$ cat src/rtl/crc_frame_engine_pkg.sv
// crc_pkg: definitions shared by the CRC frame engine files.
//   state_t          - frame FSM states (IDLE, ACCUM, RESULT)
//   CRC32_*          - CRC-32 (IEEE 802.3) polynomial, init, xorout and the
//                      raw register value left by a frame that carries its own CRC
//   CRC16_*          - CRC-16/CCITT-FALSE polynomial, init, xorout
package crc_pkg;

    typedef enum logic [1:0] {
        IDLE   = 2'd0,
        ACCUM  = 2'd1,
        RESULT = 2'd2
    } state_t;

    localparam logic [31:0] CRC32_POLY    = 32'h04C11DB7;
    localparam logic [31:0] CRC32_INIT    = 32'hFFFFFFFF;
    localparam logic [31:0] CRC32_XOROUT  = 32'hFFFFFFFF;
    localparam logic [31:0] CRC32_RESIDUE = 32'hC704DD7B;

    localparam logic [15:0] CRC16_POLY    = 16'h1021;
    localparam logic [15:0] CRC16_INIT    = 16'hFFFF;
    localparam logic [15:0] CRC16_XOROUT  = 16'h0000;

endpackage

$ cat src/rtl/crc_frame_engine_if.sv
// crc_frame_engine_if: beat input stream and result output of the CRC engine.
//   s_valid/s_ready/s_data/s_keep/s_last - input beats, byte 0 = s_data[7:0]
//   m_valid/m_ready/m_crc/m_ok           - frame result
// Modports: slave (the engine), master (the block feeding and draining it).
interface crc_frame_engine_if #(
    parameter int DATA_BYTES = 1,
    parameter int CRC_W      = 32
);
    logic                    s_valid;
    logic                    s_ready;
    logic [8*DATA_BYTES-1:0] s_data;
    logic [DATA_BYTES-1:0]   s_keep;
    logic                    s_last;
    logic                    m_valid;
    logic                    m_ready;
    logic [CRC_W-1:0]        m_crc;
    logic                    m_ok;

    modport slave (
        input  s_valid, s_data, s_keep, s_last, m_ready,
        output s_ready, m_valid, m_crc, m_ok
    );

    modport master (
        output s_valid, s_data, s_keep, s_last, m_ready,
        input  s_ready, m_valid, m_crc, m_ok
    );
endinterface

$ cat src/rtl/crc_byte_step.sv
// crc_byte_step: combinational update of an MSB-first CRC register by one byte.
//   crc_in  - register before the byte
//   data    - byte to absorb (LSB first when REFIN != 0, else MSB first)
//   crc_out - register after eight shift/conditional-XOR steps
module crc_byte_step #(
    parameter int          CRC_W = 32,
    parameter logic [31:0] POLY  = 32'h04C11DB7,
    parameter int          REFIN = 1
) (
    input  logic [CRC_W-1:0] crc_in,
    input  logic [7:0]       data,
    output logic [CRC_W-1:0] crc_out
);
    localparam logic [CRC_W-1:0] POLY_W = POLY[CRC_W-1:0];

    always_comb begin
        logic [CRC_W-1:0] c;
        logic             in_bit;
        logic             fb;
        // NOTE: every variable written here gets a value before any branch,
        // so no path leaves one holding its old value (that would be a latch).
        c      = crc_in;
        in_bit = 1'b0;
        fb     = 1'b0;
        for (int i = 0; i < 8; i++) begin
            in_bit = (REFIN != 0) ? data[i] : data[7-i];
            fb     = c[CRC_W-1] ^ in_bit;
            c      = {c[CRC_W-2:0], 1'b0} ^ (fb ? POLY_W : '0);
        end
        crc_out = c;
    end
endmodule

$ cat src/rtl/crc_frame_engine.sv
// crc_frame_engine: computes a parameterised CRC over framed byte beats.
//   clk     - rising-edge clock
//   reset   - asynchronous active-high reset; discards any partial frame
//   bus     - crc_frame_engine_if.slave: beats in (s_*), result out (m_*)
// Up to DATA_BYTES bytes are absorbed per beat; the result appears one cycle
// after the last beat and is held until m_ready.
// Build option: define CRC_FRAME_CHECK_EN to register m_ok (raw register ==
// RESIDUE); otherwise m_ok is tied low and no comparator is built.
module crc_frame_engine
    import crc_pkg::*;
#(
    parameter int          CRC_W      = 32,
    parameter logic [31:0] POLY       = CRC32_POLY,
    parameter logic [31:0] INIT       = CRC32_INIT,
    parameter logic [31:0] XOROUT     = CRC32_XOROUT,
    parameter int          REFIN      = 1,
    parameter int          REFOUT     = 1,
    parameter int          DATA_BYTES = 1,
    parameter logic [31:0] RESIDUE    = CRC32_RESIDUE
) (
    input  logic                 clk,
    input  logic                 reset,
    crc_frame_engine_if.slave    bus
);
    localparam logic [CRC_W-1:0] INIT_W   = INIT[CRC_W-1:0];
    localparam logic [CRC_W-1:0] XOROUT_W = XOROUT[CRC_W-1:0];

    state_t state, next_state;

    logic [CRC_W-1:0] raw;
    logic [CRC_W-1:0] m_crc_q;
    logic             live;      // low during reset and until the first clock after it
    logic             ready;
    logic             accept;

    logic [DATA_BYTES-1:0] run;  // byte k enabled and every byte below it enabled
    logic [CRC_W-1:0]      chain    [DATA_BYTES+1];
    logic [CRC_W-1:0]      step_out [DATA_BYTES];
    logic [CRC_W-1:0]      frame_raw;
    logic [CRC_W-1:0]      result_crc;

    assign ready  = live && (state != RESULT);
    assign accept = bus.s_valid && ready;

    // Bytes are enabled only as a contiguous run from byte 0; the first
    // cleared keep bit masks itself and everything above it.
    always_comb begin
        run    = '0;
        run[0] = bus.s_keep[0];
        for (int k = 1; k < DATA_BYTES; k++) begin
            run[k] = run[k-1] & bus.s_keep[k];
        end
    end

    assign chain[0] = raw;

    for (genvar k = 0; k < DATA_BYTES; k++) begin : g_step
        crc_byte_step #(
            .CRC_W (CRC_W),
            .POLY  (POLY),
            .REFIN (REFIN)
        ) u_step (
            .crc_in  (chain[k]),
            .data    (bus.s_data[8*k +: 8]),
            .crc_out (step_out[k])
        );
        assign chain[k+1] = run[k] ? step_out[k] : chain[k];
    end

    assign frame_raw = chain[DATA_BYTES];

    always_comb begin
        logic [CRC_W-1:0] refl;
        refl = '0;
        for (int i = 0; i < CRC_W; i++) begin
            refl[i] = frame_raw[CRC_W-1-i];
        end
        result_crc = ((REFOUT != 0) ? refl : frame_raw) ^ XOROUT_W;
    end

    // Frame FSM.
    always_ff @(posedge clk or posedge reset) begin
        // NOTE: registers are updated with <= so every flop samples the values
        // from before the edge, independent of statement order.
        if (reset) state <= IDLE;
        else       state <= next_state;
    end

    always_comb begin
        next_state = state;
        case (state)
            IDLE:    if (accept) next_state = bus.s_last ? RESULT : ACCUM;
            ACCUM:   if (accept && bus.s_last) next_state = RESULT;
            RESULT:  if (bus.m_ready) next_state = IDLE;
            default: next_state = IDLE;
        endcase
    end

    // CRC register and result capture.
    always_ff @(posedge clk or posedge reset) begin
        if (reset) begin
            raw     <= INIT_W;
            m_crc_q <= '0;
            live    <= 1'b0;
        end else begin
            live <= 1'b1;
            if (accept) begin
                raw <= frame_raw;
                if (bus.s_last) m_crc_q <= result_crc;
            end else if (state == RESULT && bus.m_ready) begin
                raw <= INIT_W;
            end
        end
    end

`ifdef CRC_FRAME_CHECK_EN
    logic m_ok_q;

    always_ff @(posedge clk or posedge reset) begin
        if (reset)                     m_ok_q <= 1'b0;
        else if (accept && bus.s_last) m_ok_q <= (frame_raw == RESIDUE[CRC_W-1:0]);
    end

    assign bus.m_ok = m_ok_q;
`else
    assign bus.m_ok = 1'b0;
`endif

    assign bus.s_ready = ready;
    assign bus.m_valid = (state == RESULT);
    assign bus.m_crc   = m_crc_q;

endmodule

$ cat src/flat_wrapper.sv
// flat-port wrapper written by rule: the top's interface ports become plain ports
module crc_frame_engine_flat import crc_pkg::*;
#(
    parameter int          CRC_W      = 32,
    parameter logic [31:0] POLY       = CRC32_POLY,
    parameter logic [31:0] INIT       = CRC32_INIT,
    parameter logic [31:0] XOROUT     = CRC32_XOROUT,
    parameter int          REFIN      = 1,
    parameter int          REFOUT     = 1,
    parameter int          DATA_BYTES = 1,
    parameter logic [31:0] RESIDUE    = CRC32_RESIDUE
)
  (clk, reset, bus_s_valid, bus_s_data, bus_s_keep, bus_s_last, bus_m_ready, bus_s_ready, bus_m_valid, bus_m_crc, bus_m_ok);
  crc_frame_engine_if #(.DATA_BYTES(DATA_BYTES), .CRC_W(CRC_W)) bus_i ();
  input  logic clk;
  input  logic reset;
  input wire logic [$bits(bus_i.s_valid)-1:0] bus_s_valid;
  input wire logic [$bits(bus_i.s_data)-1:0] bus_s_data;
  input wire logic [$bits(bus_i.s_keep)-1:0] bus_s_keep;
  input wire logic [$bits(bus_i.s_last)-1:0] bus_s_last;
  input wire logic [$bits(bus_i.m_ready)-1:0] bus_m_ready;
  output wire logic [$bits(bus_i.s_ready)-1:0] bus_s_ready;
  output wire logic [$bits(bus_i.m_valid)-1:0] bus_m_valid;
  output wire logic [$bits(bus_i.m_crc)-1:0] bus_m_crc;
  output wire logic [$bits(bus_i.m_ok)-1:0] bus_m_ok;
  assign bus_i.s_valid = bus_s_valid;
  assign bus_i.s_data = bus_s_data;
  assign bus_i.s_keep = bus_s_keep;
  assign bus_i.s_last = bus_s_last;
  assign bus_i.m_ready = bus_m_ready;
  assign bus_s_ready = bus_i.s_ready;
  assign bus_m_valid = bus_i.m_valid;
  assign bus_m_crc = bus_i.m_crc;
  assign bus_m_ok = bus_i.m_ok;
  crc_frame_engine #(.CRC_W(CRC_W), .POLY(POLY), .INIT(INIT), .XOROUT(XOROUT), .REFIN(REFIN), .REFOUT(REFOUT), .DATA_BYTES(DATA_BYTES), .RESIDUE(RESIDUE)) u_core (.clk(clk), .reset(reset), .bus(bus_i));
endmodule
$ cat config.mk
export PLATFORM = ihp-sg13g2
export DESIGN_NAME = crc_frame_engine_flat
export DESIGN_NICKNAME = d
export VERILOG_FILES = /design/src/rtl/crc_frame_engine_pkg.sv /design/src/rtl/crc_frame_engine_if.sv /design/src/rtl/crc_byte_step.sv /design/src/rtl/crc_frame_engine.sv /design/src/flat_wrapper.sv
export SDC_FILE = /design/constraint.sdc
export NUM_CORES = 1
export LEC_CHECK = 0
export ABC_AREA = 0
export ABC_CLOCK_PERIOD_IN_PS = 2000
export BUFFER_PORTS_ARGS = -buffer_cell sg13g2_buf_2
export CAP_MARGIN = 20
export CORE_AREA = 24 24 170 173
export CTS_BUF_LIST = sg13g2_buf_8
export CTS_CLUSTER_SIZE = 6
export DETAILED_ROUTE_END_ITERATION = 10
export DIE_AREA = 0 0 194 197
export GPL_ROUTABILITY_DRIVEN = 0
export MAX_ROUTING_LAYER = Metal4
export SLEW_MARGIN = 20
export SYNTH_ARGS = -nofsm -noshare
export SYNTH_HDL_FRONTEND = slang
export SYNTH_SLANG_ARGS = --single-unit
$ cat constraint.sdc
create_clock -name clk -period 2 [get_ports clk]
set_clock_uncertainty 0.1 [all_clocks]
set_input_delay 0.1 -clock clk [delete_from_list [all_inputs] [get_ports clk]]
set_output_delay 0.1 -clock clk [all_outputs]
set_load 0.005 [all_outputs]
# Word-level counts from Yosys, hierarchy flattened
# Cells that the tools add are included.
[word_totals]
reg_bits = 67
elab_cells = 51
in_bits = 14
out_inout_bits = 35
[classes]
n_bitwise = 17
reduce_logical = 8
n_eq_ne = 6
mux = 16
[op_table]
columns = ["cell", "n"]
rows = [
  ["$xor A32 B27 Y32", 8],
  ["$mux W27", 8],
  ["$mux W32", 3],
  ["$not A32 Y32", 1],
  ["$mux W2", 4],
  ["$xor A1 B1 Y1", 8],
  ["$pmux W2 S3", 1],
  ["$logic_and A1 B1 Y1", 4],
  ["$ne A2 B1 Y1 const B", 2],
  ["$ne A2 B2 Y1 const B", 2],
  ["$reduce_and A3 Y1", 1],
  ["$eq A2 B1 Y1 const B", 1],
  ["$eq A2 B2 Y1 const B", 1],
  ["$logic_not A2 Y1", 1],
  ["$reduce_and A2 Y1", 1],
  ["$reduce_bool A2 Y1", 1],
]

# Logic depth before layout (Yosys ltp)
# Gate-level depths: netlist of the first run.
[logic_depth]
depth_word = 26
depth_mapped = 8
depth_no_buf = 6

# Cells and area by module
# Synthesis of the first run repeated with hierarchy kept, for this count alone.
[unflattened]
hier_cells = 393
hier_area_um2 = 7070.7
[by_module_without_submodules]
columns = ["module", "area_per_inst_um2", "cells_per_inst", "seq_area_each_um2", "n_inst"]
rows = [
  ["crc_frame_engine", 6011.1, 319, 3282.2, 1],
  ["crc_byte_step", 1059.6, 74, 0.0, 1],
]

# Worst setup path after synthesis of the first run
# Ideal clock, no wire load.
[synth_timing]
kind = "register to register"
start = "register u_core.raw[24]"
end = "register u_core.m_crc_q[5] (netlist: u_core.bus.m_crc[5])"
path_stages_with_launch = 6
arrival_time_ns = 1.185
synth_period_minus_slack_ns = 1.409
path_slack_ns = 0.591
t_required_ns = 1.776
setup_time_ns = 0.124
path_buffers = 0
path_cell_list = "dfrbpq_1 -> xnor2_1 -> xnor2_1 -> xor2_1 -> xor2_1 -> o21ai_1"
[synth_between]
elab_chain_cells = 12
[synth_rtl]
columns = ["element", "line_no", "source"]
rows = [
  ["start, declared", "crc_frame_engine.sv:30", "logic [CRC_W-1:0] raw;"],
  ["start signal, assigned", "crc_frame_engine.sv:108", "raw <= frame_raw;"],
  ["$xor A32 B27 Y32 (7 in a row)", "crc_byte_step.sv:28", "c = {c[CRC_W-2:0], 1'b0} ^ (fb ? POLY_W : '0);"],
  ["$xor A1 B1 Y1", "crc_byte_step.sv:27", "fb = c[CRC_W-1] ^ in_bit;"],
  ["$mux W27", "crc_byte_step.sv:28", ""],
  ["$xor A32 B27 Y32", "crc_byte_step.sv:28", ""],
  ["$mux W32", "crc_frame_engine.sv:67", "assign chain[k+1] = run[k] ? step_out[k] : chain[k];"],
  ["$not A32 Y32 (no line)", "--", ""],
  ["end signal, assigned", "crc_frame_engine.sv:109", "if (bus.s_last) m_crc_q <= result_crc;"],
  ["end, declared", "crc_frame_engine.sv:31", "logic [CRC_W-1:0] m_crc_q;"],
]
# No other way between the ends.
# A chain may end at the register's enable or synchronous reset.

# Worst setup path in the final report of the first run
[layout_timing]
start = "register u_core.raw[24]"
end = "register u_core.m_crc_q[30] (netlist: u_core.bus.m_crc[30])"
# The elaborated chain is that of the path after synthesis.

==> reports/results.ini, run 1 <==
[run_status]
outcome = finished, violations left
violations = max-fanout violations

[floorplanning]
io_pins = 49
core_area_sq_um = 20960
start_util_pct = 29.98
std_cell_rows = 38
die_area_sq_um = 38220
die_h_um = 197
tapCellCount = 0
die_w_um = 194

[detailed_routing]
drc = 0
wire_per_inst_um = 28.47
vias_per_cell = 5.870
drtPass1Iterations = 4
dr_total_vias = 2712
drt_iter0_drc = 80
drt-total-wl_um = 13160
ant_nets = 0

[final_layout]
num-fill-cells = 1343
num_antenna_cells = 0
drive_above_1_share_pct = 14.72
area_delta_synth_final_pct = 17.61
stdcell_area_sq_um = 7390
num-nets-final = 465

[timing]
drv_slew = 0
whs_ps = 79.70
tightest_slew_ps = 380.8
maxSlewHeadroom_pct = 84.81
fin_crit_sh_pct = 81.55
grt_setup_unrepaired = false
hold_viol_final = 0
drv_fanout = 1
fmax_mhz = 613.1
fin_crit_ps = 1631
finalSetupViolations = 0
tns_ps = 0

[synthesis]
yosysMostFrequentCell = dfrbpq_1
netlist-cell-type-count = 21
ys_seq_area_share_pct = 52.24
synthCells = 360
syn_area_sq_um = 6283
ys_warn_count = 1
ys.flop_type = dfrbpq_1
synth_area_leaders = dfrbpq_1 52%, xnor2_1 14%, o21ai_1 9.0%, nand2_1 5.4%, a21oi_1 4.3%
ys_seq_elements = 67
syn_area_per_cell_sq_um = 17.45
synth_fp_nets = 374
netlist.area_leader.share_pct = 52.24
synth_common_cells = 67 x dfrbpq_1, 62 x o21ai_1, 59 x xnor2_1, 47 x nand2_1, 30 x a21oi_1
synth_top_area_cell = dfrbpq_1

[grt]
overflow = 0
grt_pass1_wl_um = 20750
antenna_found_initial = 0
grt_start_max_net_pins = 17
grt_pass1_vias = 2992
grt_usage_pct = 6.756

[run]
maxCapViolations = 0

[pwr]
power_density_nw_per_um2 = 864.2
comb_power_share_pct = 39.1
power_frac_clock_pct = 16.0
switchingPower_w = 0.002073
seqPwrFrac_pct = 44.9
p_leak_nw = 887.5
vdd_drop_max_v = 0.01019
p_int_w = 0.004312
swShare_pct = 32.47

[setup_path]
worstPathArrival_ps = 1620
crit_type = flip-flop to flip-flop
timing.critical_path.fanout_max = 5
end_kind = flip-flop
rr_worst_depth = 6
ff2ff_setup_slack_ps = 370
critPathRequiredTime_ps = 1990
worstSetupStartpointType = flip-flop
r2r_start = u_core.raw[24]
r2r_end = u_core.bus.m_crc[30]

[placement]
dpl_cell_area_sq_um = 6902
hpwl_um = 10520
port_buffers = 47

[cts]
worstSkewPairLatency_ps = 230
cts_tree = done
clkSinkCount = 67
clock_path_buffers = 2
cts_made_buffers = 17
ctsRootBufferMaster = buf_8
clk_pin_slew_worst_paths_ps = 30
cts_resized = 0
htree_levels = 4

[min_path]
holdPathStages = 4
worstHoldPathType = input port to flip-flop
holdPathEnd = u_core.state[0]
min-delay-start = bus_s_valid

logic make-up (layout without fill, tap and decap cells):
group | after synthesis | after routing | share of synthesized area (%)
buf+inv | 30 | 132 | 3.292
flops | 67 | 67 | 52.24
simple gates | 90 | 90 | 12.59
mux | 4 | 4 | 1.155
compound gates | 94 | 94 | 13.63
other cells | 2 | 2 | 0.2310
xor+xnor | 73 | 73 | 16.86
flip-flops by register name (all words and copies together), names as in the netlist:
| register | count |
|---|---|
| u_core.state | 2 |
| u_core.raw | 32 |
| u_core.live | 1 |
| u_core.bus.m_crc | 32 |
critical path, stage by stage (launching register included):
cell and delay (ps):
dfrbpq_1 220, xnor2_1 250, xnor2_1 240, buf_1 210, xnor2_1 210, a21oi_1 150
o21ai_1 110
final cells by class:
class	instances	area, sq um	area share (%)
flip-flops and latches	67	3282	44.41
multi-input cells	261	2780	37.61
repair buffers	96	809.2	10.95
clock buffers	17	401.0	5.426
clock inverters	13	70.76	0.9575
inverters	6	32.66	0.4419
tie cells	2	14.52	0.1964
power groups by stage:
stage	clock network, W	registers [W]	logic (W)
2_1_floorplan	0	0.00282	0.00174
3_3_place_gp	0	0.00288	0.00251
3_5_place_dp	0	0.00289	0.00252
4_1_cts	0.00104	0.00288	0.00254
5_1_grt	0.00110	0.00292	0.00280
6_report	0.00102	0.00287	0.00250
worst max-delay path by stage:
stage	cells after the start	startpoint	slack, ps	end
6_report	6	u_core.raw[24]	370	u_core.bus.m_crc[30]
5_1_grt	6	u_core.raw[24]	170	u_core.bus.m_crc[30]
3_3_place_gp	6	u_core.raw[24]	420	u_core.bus.m_crc[29]
3_5_place_dp	6	u_core.raw[24]	390	u_core.bus.m_crc[30]
4_1_cts	6	u_core.raw[24]	370	u_core.bus.m_crc[30]
2_1_floorplan	1	reset	420	u_core.bus.m_crc[0]
metrics by stage:
stage	total power [W]	instances	utilization, %	setup slack (ps)
3_5_place_dp	0.005407	431	32.93	386.3
5_1_grt	0.006812	462	35.26	171.5
4_1_cts	0.006457	462	35.26	365.9
2_1_floorplan	0.004556	360	-	421.2
3_3_place_gp	0.005382	431	32.93	420.8
6_report	0.006386	462	35.26	369.0
cells in the final DEF (no fill, tap or decap), types with 14 or more instances in the layout:
master,instances
xnor2_1,59
inv_1,19
a21oi_1,30
buf_2,49
buf_1,44
dfrbpq_1,67
xor2_1,14
and3_1,17
buf_8,17
nand2_1,47
o21ai_1,62
timing repair:
action | CTS | global route
setup buffers | 0 | 0
hold buffers | 1 | 0
hold endpoints to repair | 1 | 0
per-layer routing:
metal,up-vias,GRT usage [%],routed length [um]
Metal1,1445,-,-
Metal2,1253,11.17,6767
Metal3,14,8.628,6320
Metal4,0,0,68
Metal5,-,-,0
Power figures use the tool's default switching activity.
==> run 2: changes to the inputs <==
ABC_CLOCK_PERIOD_IN_PS = 1400   (was 2000)
clock period = 1.4 ns   (was 2 ns; I/O delays follow)
==> run 2 against run 1 <==
  * The run still ends with max-fanout violations unresolved
  * Die area is the same
  * Critical path depth grew 1
  * Count of clock-buffer cells in the layout stayed put
  * Sequential power increased by 43%
  * Design area increased by 3.6%
  * Power is 49% higher
  * Worst setup slack worse by 320 ps
  * Sequential cell count unchanged
  * Combinational power is 59% higher
  * Maximum frequency up 20%
  * Worst hold slack worse by 22 ps
  * Sequential share of layout area fell by 1.4 points
==> reports/results.ini, run 2 (synthesis results as in run 1) <==
[run_status]
outcome = finished, violations left
violations = max-fanout violations

[timing]
tightest_slew_ps = 253.1
hold_viol_final = 0
drv_fanout = 1
grt_setup_unrepaired = true
fmax_mhz = 737.6
finalSetupViolations = 0
fin_crit_sh_pct = 96.84
maxSlewHeadroom_pct = 89.91
fin_crit_ps = 1356
whs_ps = 58.13
drv_slew = 0

[min_path]
worstHoldPathType = input port to flip-flop
holdPathEnd = u_core.state[0]
min-delay-start = bus_s_valid
holdPathStages = 4

[placement]
hpwl_um = 10760
dp.cells = 442
port_buffers = 47

[setup_path]
worstPathArrival_ps = 1360
rr_worst_depth = 7
end_kind = flip-flop
r2r_end = u_core.bus.m_crc[7]
r2r_start = u_core.raw[26]
timing.critical_path.fanout_max = 5
ff2ff_setup_slack_ps = 40
critPathRequiredTime_ps = 1400
worstSetupStartpointType = flip-flop
crit_type = flip-flop to flip-flop

[final_layout]
final_cell_mix = 75 x buf_2, 62 x o21ai_1, 62 x dfrbpq_1
drive_above_1_share_pct = 20.90
area_delta_synth_final_pct = 21.89
num_antenna_cells = 0
final_cells = 488
num-nets-final = 491
final_common_cell = buf_2

[pwr]
p_leak_nw = 869.9
power_density_nw_per_um2 = 1246
vdd_drop_max_v = 0.03875

[cts]
clock_path_buffers = 2
clk_pin_slew_worst_paths_ps = 30
ctsRootBufferMaster = buf_8
cts_made_buffers = 17
worstSkewPairLatency_ps = 230
cts_tree = done
htree_levels = 4
clkSinkCount = 67

[grt]
grt_pass1_wl_um = 21070
grt_start_max_net_pins = 17
overflow = 0
antenna_found_initial = 0
grt_usage_pct = 6.784
grt_pass1_vias = 3028

[floorplanning]
std_cell_rows = 38
io_pins = 49
start_util_pct = 29.98
die_h_um = 197
die_area_sq_um = 38220
die_w_um = 194
core_area_sq_um = 20960
tapCellCount = 0

[detailed_routing]
drtPass1Iterations = 4
drt_iter0_drc = 96
dr_total_vias = 2838
ant_nets = 0
wire_per_inst_um = 27.71
vias_per_cell = 5.816
drt-total-wl_um = 13520
drc = 0

[run]
maxCapViolations = 0

## run 2: cell count changes in the layout (fill, tap and decap cells not counted), sizes merged
| cell | change |
|---|---|
| buf | +26 |
## run 2: where the power goes
part           internal (W)  switching [W]  total (W)
Clock              0.000910       0.000557    0.00147
Combinational       0.00182        0.00215    0.00398
Sequential          0.00374       0.000360    0.00410
Total               0.00647        0.00307    0.00954
## run 2: per-layer routing
layer	global-route usage [%]	wire, um	vias up
Metal1	-	-	1500
Metal2	11.54	6915	1291
Metal3	8.407	6337	47
Metal4	0	270	0
Metal5	-	0	-
## run 2: what timing repair did
| item | in CTS | in global routing |
|---|---|---|
| hold buffers | 1 | 0 |
| hold endpoints to repair | 1 | 0 |
| gates resized for setup | 0 | 13 |
| setup buffers | 7 | 8 |
| setup endpoints to repair | 18 | 39 |
| pin swaps | 3 | 18 |
## run 2: cell type report
class / count / area, sq um
clock buffers: 17 / 401.0
fillers: 1363 / 13300
repair buffers: 122 / 1061
inverters: 6 / 34.47
clock inverters: 13 / 70.76
tie cells: 2 / 14.52
flip-flops and latches: 67 / 3291
multi-input cells: 261 / 2785
## run 2: how the worst max path moves through the flow
stage | from | depth (start not counted) | to | slack, ps
3_3_place_gp | u_core.raw[26] | 5 | u_core.bus.m_crc[17] | 0.2
4_1_cts | u_core.raw[31] | 7 | u_core.bus.m_crc[2] | 4
3_5_place_dp | u_core.raw[25] | 5 | u_core.bus.m_crc[4] | -50
2_1_floorplan | u_core.raw[30] | 5 | u_core.bus.m_crc[5] | 7
6_report | u_core.raw[26] | 7 | u_core.bus.m_crc[7] | 40
5_1_grt | u_core.raw[26] | 7 | u_core.bus.m_crc[7] | -20
## run 2: metrics by stage
stage / total power [W] / setup TNS, ps / area, sq um / util [%] / worst slack [ps]
after floorplan: 0.006503 / 0 / 6285 / - / 6.833
after global placement: 0.007821 / 0 / 7025 / 33.52 / 0.1759
after detailed placement: 0.007859 / -251.7 / 7025 / 33.52 / -49.09
after CTS: 0.009450 / 0 / 7570 / 36.12 / 4.212
after global routing: 0.01014 / -69.49 / 7659 / 36.54 / -21.74
final: 0.009543 / 0 / 7659 / 36.54 / 44.18
## run 2: critical path, cell delays in order, from the launching register on
cell,delay [ps]
dfrbpq_2,190
xnor2_1,170
buf_2,140
buf_2,130
xnor2_1,120
xnor2_1,150
a21oi_1,110
mux2_1,130
